$ cat config.mk
export PLATFORM = asap7
export DESIGN_NAME = stream_rr_arbiter
export DESIGN_NICKNAME = d
export VERILOG_FILES = /design/src/rtl/stream_rr_arbiter.sv
export SDC_FILE = /design/constraint.sdc
export NUM_CORES = 1
export LEC_CHECK = 0
export ABC_CLOCK_PERIOD_IN_PS = 340
export BUFFER_PORTS_ARGS = -buffer_cell BUFx2_ASAP7_75t_R
export CAP_MARGIN = 20
export CORE_AREA = 3 3 16.2 16.4
export CORNER = TC
export DETAILED_ROUTE_END_ITERATION = 6
export DIE_AREA = 0 0 19.2 19.4
export PLACE_DENSITY_LB_ADDON = 0.08
export SYNTH_ARGS = -nofsm -noshare
export SYNTH_HDL_FRONTEND = slang
export SYNTH_SLANG_ARGS = --single-unit
export TNS_END_PERCENT = 5
$ cat constraint.sdc
# times in ps, capacitances in fF
create_clock -name i_clock -period 340 [get_ports i_clock]
set_input_delay 34 -clock i_clock [delete_from_list [all_inputs] [get_ports i_clock]]
set_output_delay 34 -clock i_clock [all_outputs]
set_load 0.5 [all_outputs]
$ cat src/rtl/stream_rr_arbiter.sv
// stream_rr_arbiter: packet-granular round-robin arbiter feeding one registered valid/ready stream.
module stream_rr_arbiter #(
    parameter int WIDTH     = 16,
    parameter int NUM_REQ   = 4,
    parameter int MAX_BEATS = 64,
    parameter int IDX_W     = $clog2(NUM_REQ)
) (
    input  logic                     i_clock,
    input  logic                     i_reset_n,
    input  logic [NUM_REQ*WIDTH-1:0] i_in_data,
    input  logic [NUM_REQ-1:0]       i_in_valid,
    input  logic [NUM_REQ-1:0]       i_in_last,
    output logic [NUM_REQ-1:0]       o_in_ready,
    output logic [WIDTH-1:0]         o_out_data,
    output logic                     o_out_valid,
    output logic                     o_out_last,
    output logic [IDX_W-1:0]         o_out_src,
    input  logic                     i_out_ready,
    output logic                     o_busy,
    output logic                     o_err_truncate
);
    typedef enum logic {IDLE, GRANT} state_t;
    state_t           r_state, w_state_next;
    logic [IDX_W-1:0] r_grant, r_last_grant, w_sel;
    logic [15:0]      r_beat_cnt;
    logic             w_ld, w_xfer, w_last, w_any;

    assign w_any      = |i_in_valid;
    assign w_ld       = ~o_out_valid | i_out_ready;
    assign w_xfer     = (r_state == GRANT) && i_in_valid[r_grant] && w_ld;
    assign w_last     = i_in_last[r_grant] || (r_beat_cnt == 16'(MAX_BEATS - 1));
    assign o_in_ready = (r_state == GRANT && w_ld) ? (NUM_REQ'(1) << r_grant) : '0;
    assign o_busy     = (r_state == GRANT);

    // Scan downward so the candidate closest after last_grant is written last and wins.
    always_comb begin
        int j;
        j     = 0;
        w_sel = '0;
        for (int i = NUM_REQ; i >= 1; i--) begin
            j = (int'(r_last_grant) + i) % NUM_REQ;
            if (i_in_valid[j[IDX_W-1:0]]) w_sel = j[IDX_W-1:0];
        end
    end

    always_comb begin
        w_state_next = r_state;
        if (r_state == IDLE && w_any) w_state_next = GRANT;
        if (w_xfer && w_last) w_state_next = IDLE;
    end

    always_ff @(posedge i_clock or negedge i_reset_n) begin
        if (!i_reset_n) begin
            r_state        <= IDLE;
            r_grant        <= '0;
            r_last_grant   <= IDX_W'(NUM_REQ - 1);
            r_beat_cnt     <= '0;
            o_out_data     <= '0;
            o_out_valid    <= 1'b0;
            o_out_last     <= 1'b0;
            o_out_src      <= '0;
            o_err_truncate <= 1'b0;
        end else begin
            r_state        <= w_state_next;
            o_err_truncate <= w_xfer && w_last && !i_in_last[r_grant];
            if (w_xfer) begin
                o_out_data  <= i_in_data[r_grant*WIDTH +: WIDTH];
                o_out_last  <= w_last;
                o_out_src   <= r_grant;
                o_out_valid <= 1'b1;
                r_beat_cnt  <= r_beat_cnt + 16'd1;
            end else if (w_ld) begin
                o_out_valid <= 1'b0;
            end
            if (r_state == IDLE && w_any) begin
                r_grant    <= w_sel;
                r_beat_cnt <= '0;
            end
            if (w_xfer && w_last) r_last_grant <= r_grant;
        end
    end
endmodule

$ cat asap7_excerpts/config.mk
# Excerpt of asap7/config.mk
# A value set with ?= is a default, which the design's own settings replace.
export DONT_USE_CELLS          = *x1p*_ASAP7* *xp*_ASAP7*
export DONT_USE_CELLS          += SDF* ICG*
export MIN_ROUTING_LAYER       ?= M2
export MIN_CLK_ROUTING_LAYER   ?= M4
export MAX_ROUTING_LAYER       ?= M7
$ cat asap7_excerpts/tech.lef
# Excerpt of asap7/lef/asap7_tech_1x_201209.lef
LAYER M1
  TYPE ROUTING ;
  DIRECTION VERTICAL ;
  PITCH 0.036 ;
  WIDTH 0.018 ;
END M1
LAYER M2
  TYPE ROUTING ;
  DIRECTION HORIZONTAL ;
  WIDTH 0.018 ;
  PITCH 0.045 0.036 ;
END M2
LAYER M3
  TYPE ROUTING ;
  DIRECTION VERTICAL ;
  PITCH 0.036 ;
  WIDTH 0.018 ;
END M3
LAYER M4
  TYPE ROUTING ;
  DIRECTION HORIZONTAL ;
  PITCH 0.048 ;
  WIDTH 0.024 ;
END M4
LAYER M5
  TYPE ROUTING ;
  DIRECTION VERTICAL ;
  PITCH 0.048 ;
  WIDTH 0.024 ;
END M5
LAYER M6
  TYPE ROUTING ;
  DIRECTION HORIZONTAL ;
  PITCH 0.064 ;
  WIDTH 0.032 ;
END M6
LAYER M7
  TYPE ROUTING ;
  DIRECTION VERTICAL ;
  PITCH 0.064 ;
  WIDTH 0.032 ;
  TYPE ROUTING ;
  DIRECTION VERTICAL ;
END M7
# Excerpt of asap7/lef/asap7sc7p5t_28_R_1x_220121a.lef
SITE asap7sc7p5t
  CLASS CORE ;
  SIZE 0.054 BY 0.270 ;
END asap7sc7p5t
$ cat asap7_excerpts/setRC.tcl
# Excerpt of asap7/setRC.tcl
# Resistance in kohm and capacitance in fF, per um of wire. Final timing uses extracted values instead.
set_layer_rc -layer M2 -resistance 4.62311E-02 -capacitance 1.84542E-01
set_layer_rc -layer M3 -resistance 3.63251E-02 -capacitance 1.53955E-01
set_layer_rc -layer M4 -resistance 2.03083E-02 -capacitance 1.89434E-01
set_layer_rc -layer M5 -resistance 1.93005E-02 -capacitance 1.71593E-01
set_layer_rc -layer M6 -resistance 1.18619E-02 -capacitance 1.76146E-01
set_layer_rc -layer M7 -resistance 1.25311E-02 -capacitance 1.47030E-01
set_wire_rc -signal -resistance 3.23151E-02 -capacitance 1.73323E-01
set_wire_rc -clock -resistance 5.13971E-02 -capacitance 1.44549E-01
$ cat asap7_excerpts/cells.lib
/* An excerpt, not the whole library; the values are those that the flow read. Cells: for some kinds
   of gate, the type with the most total area after synthesis of the first run. It also covers part
   of the worst setup path after synthesis of the first run. Some of that path's arcs have their
   delay table, with only the index points near the path's slews and loads. Of an arc's conditions,
   only those that set its delay on the path are kept. Further tables are examples, with their first
   few index points only. Units and nominal conditions, the same in each file, are given once. Other
   cells, attributes and tables are omitted. */
/* asap7/lib/NLDM/asap7sc7p5t_AO_RVT_TT_nldm_211120.lib.gz */
library (asap7sc7p5t_AO_RVT_TT_nldm_211120) {
  delay_model : table_lookup;
  capacitive_load_unit (1,ff);
  leakage_power_unit : "1pW";
  time_unit : "1ps";
  voltage_unit : "1V";
  input_threshold_pct_fall : 50;
  input_threshold_pct_rise : 50;
  nom_temperature : 25;
  nom_voltage : 0.7;
  output_threshold_pct_fall : 50;
  output_threshold_pct_rise : 50;
  slew_lower_threshold_pct_fall : 10;
  slew_lower_threshold_pct_rise : 10;
  slew_upper_threshold_pct_fall : 90;
  slew_upper_threshold_pct_rise : 90;
  operating_conditions (PVT_0P7V_25C) {
    process : 1;
    temperature : 25;
    voltage : 0.7;
  }
  power_lut_template (power_template_7x7_x1) {
    variable_1 : input_transition_time;
    variable_2 : total_output_net_capacitance;
  }
  cell (AO21x1_ASAP7_75t_R) {
    area : 0.08748;
    leakage_power () {
      value : 121.333;
    }
    pin (Y) {
      direction : output;
      function : "(A1 * A2) + (B)";
      internal_power () {
        related_pin : "B";
        when : "(!A1 * !A2)";
        rise_power (power_template_7x7_x1) {
          index_1 ("5, 10");
          index_2 ("0.72, 1.44, 2.88");
          values ( \
            "0.101072, 0.105126, 0.108445", \
            "0.096912, 0.100737, 0.104178" \
          );
        }
      }
    }
    pin (A1) {
      direction : input;
      capacitance : 0.556025;
    }
    pin (A2) {
      direction : input;
      capacitance : 0.57002;
    }
    pin (B) {
      direction : input;
      capacitance : 0.570737;
    }
  }
}
/* asap7/lib/NLDM/asap7sc7p5t_INVBUF_RVT_TT_nldm_220122.lib.gz */
library (asap7sc7p5t_INVBUF_RVT_TT_nldm_211120) {
  lu_table_template (delay_template_7x7_x1) {
    variable_1 : input_net_transition;
    variable_2 : total_output_net_capacitance;
  }
  cell (BUFx6f_ASAP7_75t_R) {
    area : 0.1458;
    pin (Y) {
      direction : output;
      function : "A";
      timing () {
        related_pin : "A";
        timing_sense : positive_unate;
        timing_type : combinational;
        cell_fall (delay_template_7x7_x1) {
          index_1 ("5, 10, 20");
          index_2 ("2.88, 5.76");
          values ( \
            "15.8558, 18.1043", \
            "17.6858, 19.9362", \
            "21.2604, 23.4789" \
          );
        }
      }
    }
    pin (A) {
      direction : input;
      capacitance : 1.20287;
    }
  }
}
/* asap7/lib/NLDM/asap7sc7p5t_OA_RVT_TT_nldm_211120.lib.gz */
library (asap7sc7p5t_OA_RVT_TT_nldm_211120) {
  lu_table_template (delay_template_7x7_x1) {
    variable_1 : input_net_transition;
    variable_2 : total_output_net_capacitance;
  }
  cell (OA211x2_ASAP7_75t_R) {
    area : 0.11664;
    leakage_power () {
      value : 158.446;
    }
    pin (Y) {
      direction : output;
      function : "(A1 * B * C) + (A2 * B * C)";
      timing () {
        related_pin : "B";
        timing_sense : positive_unate;
        timing_type : combinational;
        when : "(A1 * !A2 * C)";
        cell_rise (delay_template_7x7_x1) {
          index_1 ("10, 20, 40");
          index_2 ("1.44, 2.88, 5.76");
          values ( \
            "28.1596, 32.3016, 39.224", \
            "30.5514, 34.6914, 41.607", \
            "35.2752, 39.3389, 46.2939" \
          );
        }
      }
    }
    pin (A1) {
      direction : input;
      capacitance : 0.488092;
    }
    pin (A2) {
      direction : input;
      capacitance : 0.516908;
    }
    pin (B) {
      direction : input;
      capacitance : 0.393812;
    }
    pin (C) {
      direction : input;
      capacitance : 0.404454;
    }
  }
}
/* asap7/lib/NLDM/asap7sc7p5t_SEQ_RVT_TT_nldm_220123.lib */
library (asap7sc7p5t_SEQ_RVT_TT_nldm_220123) {
  lu_table_template (delay_template_7x7) {
    variable_1 : input_net_transition;
    variable_2 : total_output_net_capacitance;
  }
  power_lut_template (passive_power_template_7x1) {
    variable_1 : input_transition_time;
  }
  cell (DFFASRHQNx1_ASAP7_75t_R) {
    area : 0.37908;
    leakage_power () {
      value : 288.555;
    }
    pin (QN) {
      direction : output;
      function : "IQN";
      timing () {
        related_pin : "CLK";
        timing_sense : non_unate;
        timing_type : rising_edge;
        cell_fall (delay_template_7x7) {
          index_1 ("5, 10");
          index_2 ("2.88, 5.76");
          values ( \
            "67.2161, 80.6453", \
            "68.9454, 82.3745" \
          );
        }
      }
    }
    pin (CLK) {
      direction : input;
      capacitance : 0.462899;
      internal_power () {
        when : "(!D * !RESETN * !SETN * !QN)";
        rise_power (passive_power_template_7x1) {
          index_1 ("5, 10");
          values ( \
            "0.267014, 0.264108" \
          );
        }
      }
    }
    pin (D) {
      direction : input;
      capacitance : 0.561679;
    }
    pin (RESETN) {
      direction : input;
      capacitance : 0.73979;
    }
    pin (SETN) {
      direction : input;
      capacitance : 1.07945;
    }
    ff (IQN,IQNN) {
      clear : "!SETN";
      clocked_on : "CLK";
      next_state : "!D";
      preset : "!RESETN";
    }
  }
}
/* asap7/lib/NLDM/asap7sc7p5t_SIMPLE_RVT_TT_nldm_211120.lib.gz */
library (asap7sc7p5t_SIMPLE_RVT_TT_nldm_211120) {
  lu_table_template (delay_template_7x7_x1) {
    variable_1 : input_net_transition;
    variable_2 : total_output_net_capacitance;
  }
  cell (AND2x2_ASAP7_75t_R) {
    area : 0.08748;
    leakage_power () {
      value : 149.786;
    }
    pin (Y) {
      direction : output;
      function : "(A * B)";
    }
    pin (A) {
      direction : input;
      capacitance : 0.483326;
    }
    pin (B) {
      direction : input;
      capacitance : 0.526322;
    }
  }
  cell (OR2x2_ASAP7_75t_R) {
    area : 0.08748;
    leakage_power () {
      value : 150.186;
    }
    pin (Y) {
      direction : output;
      function : "(A) + (B)";
    }
    pin (A) {
      direction : input;
      capacitance : 0.506717;
    }
    pin (B) {
      direction : input;
      capacitance : 0.520764;
    }
  }
  cell (OR4x1_ASAP7_75t_R) {
    area : 0.10206;
    pin (Y) {
      direction : output;
      function : "(A) + (B) + (C) + (D)";
      timing () {
        related_pin : "D";
        timing_sense : positive_unate;
        timing_type : combinational;
        cell_fall (delay_template_7x7_x1) {
          index_1 ("10, 20");
          index_2 ("1.44, 2.88");
          values ( \
            "41.7428, 48.3407", \
            "43.6281, 50.2253" \
          );
        }
      }
    }
    pin (A) {
      direction : input;
      capacitance : 0.596175;
    }
    pin (B) {
      direction : input;
      capacitance : 0.551855;
    }
    pin (C) {
      direction : input;
      capacitance : 0.547777;
    }
    pin (D) {
      direction : input;
      capacitance : 0.567232;
    }
  }
}
# ---- Word level (Yosys, flattened, before mapping)
# Index checks and enable logic that the tools add are counted.
dict set report word_totals {
  reg_bits 42
  in_bits 75
  output_inout_bits 26
  wordCells 60
}
dict set report classes {
  addsub 5
  order_cmp 5
  eq_ne 1
  n_shift 2
  muxes 23
  n_bitwise 3
  n_reduce_logical 12
}
# cell count
set ops {}
lappend ops {{$shiftx 64x7->16} 1}
lappend ops {{$mux 16} 2}
lappend ops {{$add 16x1->16 const B} 1}
lappend ops {{$eq 16x6->1 const B} 1}
lappend ops {{$lt 2x3->1 const B} 5}
lappend ops {{$bmux 1 s2} 6}
lappend ops {{$mux 1} 10}
lappend ops {{$mux 2} 4}
lappend ops {{$logic_and 1x1->1} 6}
lappend ops {{$reduce_bool 2->1} 3}
lappend ops {{$add 2x1->2 const B} 2}
lappend ops {{$add 2x2->2 const B} 2}
lappend ops {{$mux 4} 1}
lappend ops {{$reduce_or 4->1} 1}
lappend ops {{$shl 1x2->4 const A} 1}
lappend ops {{$not 1->1} 2}
lappend ops {{$logic_not 1->1} 1}
lappend ops {{$logic_or 1x1->1} 1}
lappend ops {{$or 1x1->1} 1}

# ---- Logic depth before layout (Yosys ltp)
# Gate-level depths: netlist of the first run.
dict set report depth {
  depth_word 7
  ltp_mapped 8
}

# ---- Worst setup path after synthesis of the first run
# Ideal clock, no wire load.
dict set report synth_path {
  kind {reg2reg}
  start {register r_beat_cnt[0]}
  end {register r_beat_cnt[8]}
  setup_time_ps 20.0
  arrival_ps 257.7
  t_required_ps 320.0
  slack_ps 62.3
  path_stages_with_launch 7
  path_buffers 1
  period_less_slack_ps 277.7
  cell_sequence {DFFASRHQNx1 OR4x2 OR2x2 BUFx6f OR4x1 OAI21x1 OA211x2}
}
dict set report synth_between {
  elab_chain_len 3
}
# item line_no
set synth_lines {}
lappend synth_lines {{start, declared} 25} ;# logic [15:0] r_beat_cnt;
lappend synth_lines {{start signal, assigned} 71} ;# r_beat_cnt <= r_beat_cnt + 16'd1;
lappend synth_lines {{$add 16x1->16} 71}
lappend synth_lines {{$mux 16} 66} ;# if (w_xfer) begin
lappend synth_lines {{$mux 16} 75} ;# if (r_state == IDLE && w_any) begin
# No other way between the ends. The select of a mux whose other input is x is not followed.
# A chain may end at the register's enable or synchronous reset.

# ---- Final worst setup path of the first run
dict set report layout_path {
  start {register r_grant[1]}
  end {register o_out_data[3]}
}
dict set report layout_between {
  elab_chain_len 4
}
# item line_no
set layout_lines {}
lappend layout_lines {{start, declared} 24} ;# logic [IDX_W-1:0] r_grant, r_last_grant, w_sel;
lappend layout_lines {{start signal, assigned} 76} ;# r_grant <= w_sel;
lappend layout_lines {{branches (longest 4 deep; another with $shiftx 64x7->16)} n/a}
lappend layout_lines {{end signal, assigned} 67} ;# o_out_data <= i_in_data[r_grant*WIDTH +: WIDTH];
lappend layout_lines {{end, declared} 14} ;# output logic [WIDTH-1:0] o_out_data,
# Several ways; the timed one is not identified. The select of a mux whose other input is x is not followed.

# ---- Cells and area after synthesis of the first run, for the excerpt's cell types
# lib_cell count area_um2
set synth_cell_usage {}
lappend synth_cell_usage {DFFASRHQNx1 42 15.921}
lappend synth_cell_usage {AO21x1 58 5.074}
lappend synth_cell_usage {AND2x2 36 3.149}
lappend synth_cell_usage {OA211x2 26 3.033}
lappend synth_cell_usage {OR2x2 21 1.837}
lappend synth_cell_usage {OR4x1 7 0.714}
lappend synth_cell_usage {BUFx6f 4 0.583}
lappend synth_cell_usage {{other types (29)} 142 12.524}
lappend synth_cell_usage {{all cells} 336 42.836}

# ---- Slew, load and delay along the worst setup path after synthesis of the first run
# Ideal clock, no wire load.
dict set report synth_path_start {
  kind {reg2reg}
  launch_clk_at_ps 0.0
}
# lib_cell pins edge_in_out in_slew_ps fanout output_load_fF cell_delay_ps out_arrival_ps
set synth_path_arcs {}
lappend synth_path_arcs {DFFASRHQNx1 CLK->QN rise->fall 0.0 5 3.76 69.6 69.6}
lappend synth_path_arcs {OR4x2 A->Y fall->fall 43.7 6 4.11 58.1 127.7}
lappend synth_path_arcs {OR2x2 B->Y fall->fall 27.0 1 1.20 28.8 156.5}
lappend synth_path_arcs {BUFx6f A->Y fall->fall 11.2 6 5.03 19.8 176.3}
lappend synth_path_arcs {OR4x1 D->Y fall->fall 10.4 2 1.47 42.0 218.3}
lappend synth_path_arcs {OAI21x1 A2->Y fall->rise 19.9 1 0.39 12.7 231.0}
lappend synth_path_arcs {OA211x2 B->Y rise->rise 14.4 1 0.56 26.7 257.7}
dict set report synth_capture {
  arrival_ps 257.7
  t_required_ps 320.0
  slack_ps 62.3
}

==> impl_metrics.tcl, run 1 <==
set metrics [dict create \
    status "completed" \
    seq_area_frac_synth_pct 37.2 \
    overflow 0 \
    worstRegToRegCells 6 \
    final_cells 570 \
    required_ps 393 \
    grt_max_degree 38 \
    fin_util_pct 31.9 \
    slew_headroom_pct 44.9 \
    dpl_worst_slack_ps 50.6 \
    numPlacedInstances 563 \
    cts.sinks 42 \
    n_antenna_cell 0 \
    endpoint "o_out_data[3]" \
    synth.avg_cell_area_um2 0.127 \
    slew_viol_final 0 \
    netlist_area_um2 42.8 \
    fp.dieH_um 19.4 \
    initial_core_util_pct 25.1 \
    placed_cell_area_um2 53.8 \
    cpMostUsedCell "AO21x1" \
    leakagePower_nw 39.4 \
    tns_ps 0 \
    cts_tree "done" \
    finalHoldViolCount 0 \
    finClkSkew_ps 4.11 \
    power.total_mw 0.873 \
    ctsResizeCount 0 \
    path_clk_slew_ps 25 \
    vias 3522 \
    h-tree-depth 2 \
    area_delta_synth_final_pct 27.1 \
    synth.top_cell.area_share_pct 37.2 \
    synth_cell_types 36 \
    r2r-end "o_out_data[3]" \
    final_cell_mix "102 x BUFx2, 58 x AO21x1, 42 x DFFASRHQNx1, 42 x TIEHIx1, 40 x INVx1" \
    synth_xor_area_share_pct 0.374 \
    synth_seq_cells 42 \
    cp_slowest_cell "DFFASRHQNx1" \
    grt_pass1_vias 3400 \
    finalWorstSetupSlack_ps 45.9 \
    cts_made_buffers 5 \
    top_layer "M5" \
    path_class "register to register" \
    max_freq_ghz 3.40 \
    r2r_slack_ps 46 \
    dpl.hpwl_um 1060 \
    die_area_um2 372 \
    fp.dieW_um 19.2 \
    io_buffers 100 \
    routed_via_density 6.18 \
    ctsHoldBuffers 0 \
    nFillCells 918 \
    cts_max_path_buffers 2 \
    wl_m2_um 501 \
    io_pins 101 \
    finalSetupViolations 0 \
    rows 48 \
    grtUsageTotal_pct 4.35 \
    yosys-top-cells-area "DFFASRHQNx1 37%, AO21x1 12%, AND2x2 7.4%" \
    crit_path_end_kind "register" \
    detail-route-antenna-nets 0 \
    clock_latency_ps 59 \
    pwr_density_cell_mw_per_mm2 16000 \
    wl_m3_um 537 \
    drtIter0Drc 97 \
    synth_fa_ha_area_share_pct 0 \
    synthSimpleGateAreaFrac_pct 25.6 \
    vdd_drop_max_v 0.00329 \
    slowest_delay_ps 90 \
    fp.coreArea_um2 171 \
    crit_arrival_ps 347 \
    hold_ws_ps 4.06 \
    wirelength_um 1340 \
    maxCapViolations 0 \
    final_common_cell "BUFx2" \
    fin_crit_sh_pct 86.5 \
    path_cells "INVx2, BUFx6f, AO21x1, OR2x2, OA211x2, AO21x1" \
    synth-compound-area-share_pct 27.2 \
    min_period_ps 294 \
    gp_congestion 0.525 \
    synth_comb_area_leader "compound AO/OA/AOI/OAI gates" \
    path_max_fanout 22 \
    wl_per_cell_um 2.36 \
    ys_warn_count 1 \
    synth_area_leader_cell "DFFASRHQNx1" \
    rsz0062_at_grt "false" \
    worstSetupStartpoint "r_grant[1]" \
    final_area_um2 54.5 \
    worst_slew_pin_slew_ps 176 \
    grt_pass1_wl_um 1990 \
    nets 549 \
    startpoint_type "register" \
    regToRegStartpoint "r_grant[1]" \
    drc 0 \
    drtPass1Iterations 2 \
    synthCells 336 \
    root_buffer "BUFx4" \
    layout-drive-gt1-share_pct 48.1 \
    wl_m4_um 175 \
    hp-class "input pin to asynchronous set/reset pin" \
    cts_setup_buffers 0 \
]
-- worst max-delay path, delay by kind of cell, from the launching register on --
kind	cells	cell delay, ps
buffers and inverters	2	84
AO/OA/AOI/OAI	3	85
AND/OR/NAND/NOR	1	22
flip-flops	1	90
-- flip-flops by register name (all words and copies together) (netlist names) --
register and cells:
r_beat_cnt 16, o_out_src 2, o_err_truncate 1, o_out_last 1
o_out_data 16, o_busy 1, o_out_valid 1, r_grant 2
r_last_grant 2
-- kinds of logic (layout without fill, tap and decap cells) --
group,after synthesis,in the layout
and+or+nand+nor,117,117
AOI/OAI and AO/OA,110,110
buffers and inverters,65,162
DFF,42,42
other,1,42
xor gates and xnor gates,1,1
-- worst min-delay path by stage --
stage,to,slack (ps),depth (start not counted),from
after detailed placement,o_out_last,57,1,o_out_last
after global placement,o_out_last,59,1,o_out_last
final,r_beat_cnt[2],4,1,i_reset_n
after global routing,r_grant[0],5,3,i_in_valid[2]
after CTS,r_grant[0],5,3,i_in_valid[2]
after floorplan,r_last_grant[0],7,0,i_reset_n
-- Yosys cell counts --
cell,number
AND2x2,36
AND3x1,10
AND3x2,4
AND4x1,3
AND5x1,2
AO211x2,2
AO21x1,58
AO21x2,1
AO22x1,1
AO31x2,2
AOI21x1,2
AOI22x1,1
BUFx12f,1
BUFx2,15
BUFx3,3
BUFx4f,1
BUFx6f,4
DFFASRHQNx1,42
INVx1,40
INVx2,1
NAND2x1,9
NAND2x2,1
NOR2x1,6
NOR3x1,1
NOR3x2,1
OA211x2,26
OA21x2,7
OA31x2,1
OAI21x1,9
OR2x2,21
OR3x1,12
OR4x1,7
OR4x2,3
OR5x1,1
TIEHIx1,1
XNOR2x2,1
-- area by class of cell --
class                   instances  area (µm²)  area share [%]
tie cells                      42        1.84            3.37
well taps                      96        2.80            5.14
flip-flops and latches         42        15.9            29.2
repair buffers                114        8.69            16.0
multi-input cells             228        22.7            41.8
inverters                      41        1.81            3.32
clock buffers                   7       0.656            1.20
-- report_power, final --
group          internal [mW]  switching (mW)
Sequential             0.198          0.0331
Clock                 0.0325          0.0479
Combinational          0.297           0.263
Total                  0.528           0.344
-- metal layers --
| layer | vias to the layer above | track usage (%) |
|---|---|---|
| M2 | 1882 | 8.70 |
| M3 | 182 | 7.22 |
| M7 | - | 0 |
| M1 | 1379 | - |
| M6 | 0 | 0 |
| M4 | 79 | 3.03 |
| M5 | 0 | 2.75 |
Note: power is estimated with default switching activity, not from simulation.
==> run 2: changes to the inputs <==
- ABC_CLOCK_PERIOD_IN_PS: 340 -> 370
- SKIP_LAST_GASP: default -> 1
- clock period: 340 -> 370 ps (I/O delays scaled with it)
==> run 2 against run 1 <==
- clock skew rose by 0.053 ps
- setup slack got worse by 11 ps
- global-route usage fell by 0.088 points
- critical endpoint is now o_in_ready[2]
==> impl_metrics.tcl, run 2 (synthesized netlist as in run 1, its figures left out) <==
set metrics [dict create \
    status "completed" \
    top_regs "o_out_data (16), r_beat_cnt (16)" \
    gp_congestion 0.542 \
    drc 0 \
    placed_cell_area_um2 53.5 \
    numPlacedInstances 561 \
    die_area_um2 372 \
    pwr-share-comb_pct 62.3 \
    root_buffer "BUFx4" \
    area_delta_synth_final_pct 27.5 \
    finalWorstSetupSlack_ps 35.2 \
    final_area_um2 54.6 \
    fp.dieW_um 19.2 \
    path_class "register to output port" \
    slew_viol_final 0 \
    io_pins 101 \
    tns_ps 0 \
    switching_share_pct 38.8 \
    h-tree-depth 2 \
    wirelength_um 1330 \
    max_freq_ghz 2.99 \
    ctsHoldBuffers 3 \
    cts_setup_buffers 0 \
    cts.sinks 42 \
    vias 3564 \
    hold_ws_ps 3.57 \
    power.total_mw 0.810 \
    rows 48 \
    maxCapViolations 0 \
    rsz0062_at_grt "false" \
    dpl_worst_slack_ps 57.6 \
    fin_util_pct 32.0 \
    fp.dieH_um 19.4 \
    routed_via_density 6.23 \
    cp_slowest_cell "DFFASRHQNx1" \
    drtIter0Drc 107 \
    wl_per_cell_um 2.32 \
    grt_pass1_wl_um 1960 \
    clock_latency_ps 58 \
    n_antenna_cell 0 \
    nFillCells 898 \
    final_cell_mix "104 x BUFx2, 58 x AO21x1, 42 x DFFASRHQNx1, 42 x TIEHIx1, 40 x INVx1" \
    switchingPower_mw 0.314 \
    cp_top_family "buffers and inverters" \
    register_area_um2 15.9 \
    grtUsageTotal_pct 4.26 \
    worst_slew_pin_slew_ps 130 \
    cts_made_buffers 5 \
    grt_max_degree 38 \
    intPower_mw 0.495 \
    vdd_drop_max_v 0.00290 \
    sequentialPowerShare_pct 26.3 \
    crit_arrival_ps 298 \
    worstSetupStartpoint "r_grant[1]" \
    regToRegStartpoint "r_grant[1]" \
    startpoint_type "register" \
    multi_input_area_um2 22.7 \
    slowest_delay_ps 92 \
    slew_headroom_pct 59.4 \
    required_ps 333 \
    overflow 0 \
    dpl.hpwl_um 1040 \
    path_cells "INVx2, BUFx3, AND3x1, BUFx2" \
    pwr_density_cell_mw_per_mm2 14800 \
    fin_crit_sh_pct 90.5 \
    io_buffers 100 \
    grt_pass1_vias 3358 \
    finClkSkew_ps 4.16 \
    nets 550 \
    path_clk_slew_ps 25 \
    finalSetupViolations 0 \
    finalHoldViolCount 0 \
    layout-drive-gt1-share_pct 48.3 \
    crit_path_end_kind "output port" \
    cts_tree "done" \
    initial_core_util_pct 25.1 \
    drtPass1Iterations 4 \
    clockPowerShare_pct 11.4 \
    cp_num_buf_inv 3 \
    cts_max_path_buffers 2 \
    final_cells 572 \
    min_period_ps 335 \
    fp.coreArea_um2 171 \
    hp-class "input pin to asynchronous set/reset pin" \
    final_common_cell "BUFx2" \
    leakagePower_nw 39.5 \
    path_max_fanout 33 \
    ctsResizeCount 0 \
    detail-route-antenna-nets 0 \
]
[run 2: changes by cell type in the layout (fill, tap and decap cells not counted), sizes merged]
cell / delta
BUF: +2
[run 2: path summary, 6_finish.rpt]
kind | endpoint | slack [ps] | depth (start not counted)
min | r_last_grant[0] | 4 | 3
max in group asynchronous | o_out_data[14] | 291 | 4
max | o_in_ready[2] | 35 | 4
min in group i_clock | o_out_valid | 13 | 3
min reg2reg | o_out_last | 56 | 1
max reg2reg | r_beat_cnt[4] | 54 | 6
[run 2: cell type report]
type	instances	area share, %
inverter	41	3.31
tap	96	5.12
tie	42	3.36
multi-input combinational	228	41.6
sequential	42	29.1
clock buffer	8	1.76
timing repair buffer	115	15.7
[run 2: power by group through the flow]
stage,Combinational [mW],Clock (mW),Sequential (mW)
after CTS,0.516,0.0960,0.213
after detailed placement,0.514,0,0.216
after global routing,0.539,0.100,0.216
after global placement,0.514,0,0.216
after floorplan,0.433,0,0.207
final,0.504,0.0923,0.213
[run 2: layer usage]
layer	global-route usage, %	up-vias	wire length [µm]
M1	-	1382	-
M2	8.43	1935	489
M3	6.96	163	535
M4	3.28	82	179
M5	2.64	2	123
M6	0	0	0
M7	0	-	0
[run 2: worst min-delay path: stages]
cell and delay, ps:
BUFx2 13, BUFx2 16, BUFx2 24
==> run 3: changes to the inputs <==
- REMOVE_ABC_BUFFERS: default -> 1
==> run 3 against run 2 <==
- non-clock buffer count decreased by 1
- routed wire length decreased by 6.0%
- clock power decreased by 4.9%
- via count decreased by 3.9%
- register-to-register slack about the same
- global-route usage decreased by 0.28 points
- cell area about the same
- sequential share of layout area about the same
==> impl_metrics.tcl, run 3 (synthesized netlist as in run 1, its figures left out) <==
set metrics [dict create \
    grt_pass1_vias 3314 \
    crit_path_end_kind "register" \
    tns_ps 0 \
    layout-drive-gt1-share_pct 48.2 \
    fin_crit_sh_pct 85.3 \
    final_common_cell "BUFx2" \
    root_buffer "BUFx4" \
    r2r-end "o_out_data[8]" \
    path_cells "NAND2x1, OA211x2, OR3x1, BUFx6f, BUFx3, AO21x1" \
    pwr_density_cell_mw_per_mm2 14700 \
    drc 0 \
    rows 48 \
    regToRegStartpoint "r_grant[1]" \
    cts_tree "done" \
    top_regs "o_out_data (16), r_beat_cnt (16)" \
    cts.sinks 42 \
    overflow 0 \
    cts_made_buffers 5 \
    path_class "register to register" \
    wirelength_um 1250 \
    finalWorstSetupSlack_ps 54.2 \
    wl_per_cell_um 2.19 \
    min_period_ps 316 \
    status "completed" \
    slew_viol_final 0 \
    placed_cell_area_um2 53.6 \
    clock_latency_ps 59 \
    leakagePower_nw 39.5 \
    die_area_um2 372 \
    vias 3425 \
    cp_slowest_cell "DFFASRHQNx1" \
    grt_max_degree 32 \
    maxCapViolations 0 \
    hp-class "input pin to asynchronous set/reset pin" \
    detail-route-antenna-nets 0 \
    worst_slew_pin_slew_ps 112 \
    drtIter0Drc 85 \
    vdd_drop_max_v 0.00236 \
    gp_congestion 0.514 \
    crit_arrival_ps 359 \
    nets 549 \
    dpl.hpwl_um 1020 \
    grtUsageTotal_pct 3.98 \
    slowest_delay_ps 91 \
    path_clk_slew_ps 26 \
    routed_via_density 6.00 \
    finClkSkew_ps 3.26 \
    final_cell_mix "102 x BUFx2, 58 x AO21x1, 42 x DFFASRHQNx1, 42 x TIEHIx1, 40 x INVx1" \
    fp.coreArea_um2 171 \
    fp.dieW_um 19.2 \
    slew_headroom_pct 65.1 \
    io_pins 101 \
    startpoint_type "register" \
    final_area_um2 54.6 \
    fp.dieH_um 19.4 \
    worstRegToRegCells 6 \
    finalHoldViolCount 0 \
    required_ps 413 \
    io_buffers 100 \
    rsz0062_at_grt "false" \
    initial_core_util_pct 25.1 \
    n_antenna_cell 0 \
    h-tree-depth 2 \
    ctsResizeCount 0 \
    r2r_slack_ps 54 \
    dpl_worst_slack_ps 55.6 \
    grt_pass1_wl_um 1840 \
    drtPass1Iterations 3 \
    area_delta_synth_final_pct 27.5 \
    finalSetupViolations 0 \
    cts_max_path_buffers 2 \
    path_max_fanout 18 \
    hold_ws_ps 8.62 \
    max_freq_ghz 3.17 \
]
==> run 3: how the worst max path moves through the flow <==
stage	start	end	cells after the start
after floorplan	r_grant[0]	r_beat_cnt[13]	5
after global placement	r_grant[1]	o_out_data[1]	6
after detailed placement	r_grant[1]	o_out_data[15]	6
after CTS	r_grant[1]	o_out_data[8]	6
after global routing	r_grant[1]	o_out_data[2]	6
final	r_grant[1]	o_out_data[8]	6
==> run 3: worst max-delay path, delay by kind of cell (launching register included) <==
kind / cells / cell delay (ps)
DFF: 1 / 91
and+or+nand+nor: 2 / 74
buffers and inverters: 2 / 72
AOI/OAI and AO/OA: 2 / 59
==> run 3: per-stage QoR <==
stage / power (mW) / cells / util [%]
3_5_place_dp: 0.732 / 561 / 31.4
3_3_place_gp: 0.732 / 561 / 31.4
6_report: 0.805 / 571 / 32.0
5_1_grt: 0.850 / 571 / 32.0
4_1_cts: 0.821 / 571 / 32.0
2_1_floorplan: 0.586 / 353 / -
==> run 3: per-layer routing <==
layer	up-vias	track usage (%)	routed length, µm
M7	-	0	0
M6	0	0	0
M5	0	1.78	88
M4	64	4.35	231
M3	194	6.90	523
M2	1787	6.86	405
M1	1380	-	-
==> run 3: timing repair <==
action	4_1_cts	5_1_grt
endpoints found under the hold margin	11	0
setup buffers	0	0
hold buffers	2	0
setup endpoints to repair	0	0
==> run 3: power breakdown <==
part / internal, mW / switching, mW / leakage, nW
logic: 0.269 / 0.235 / 31.5
clock network: 0.0388 / 0.0490 / 1.13
registers: 0.182 / 0.0303 / 6.90
total: 0.490 / 0.315 / 39.5
==> run 3: cell type report <==
cell class | count | area (µm²)
fill | 884 | 116
clock buffer | 6 | 0.714
clock inverter | 2 | 0.190
inverter | 41 | 1.81
sequential | 42 | 15.9
multi-input combinational | 228 | 22.7
tie | 42 | 1.84
tap | 96 | 2.80
timing repair buffer | 114 | 8.60
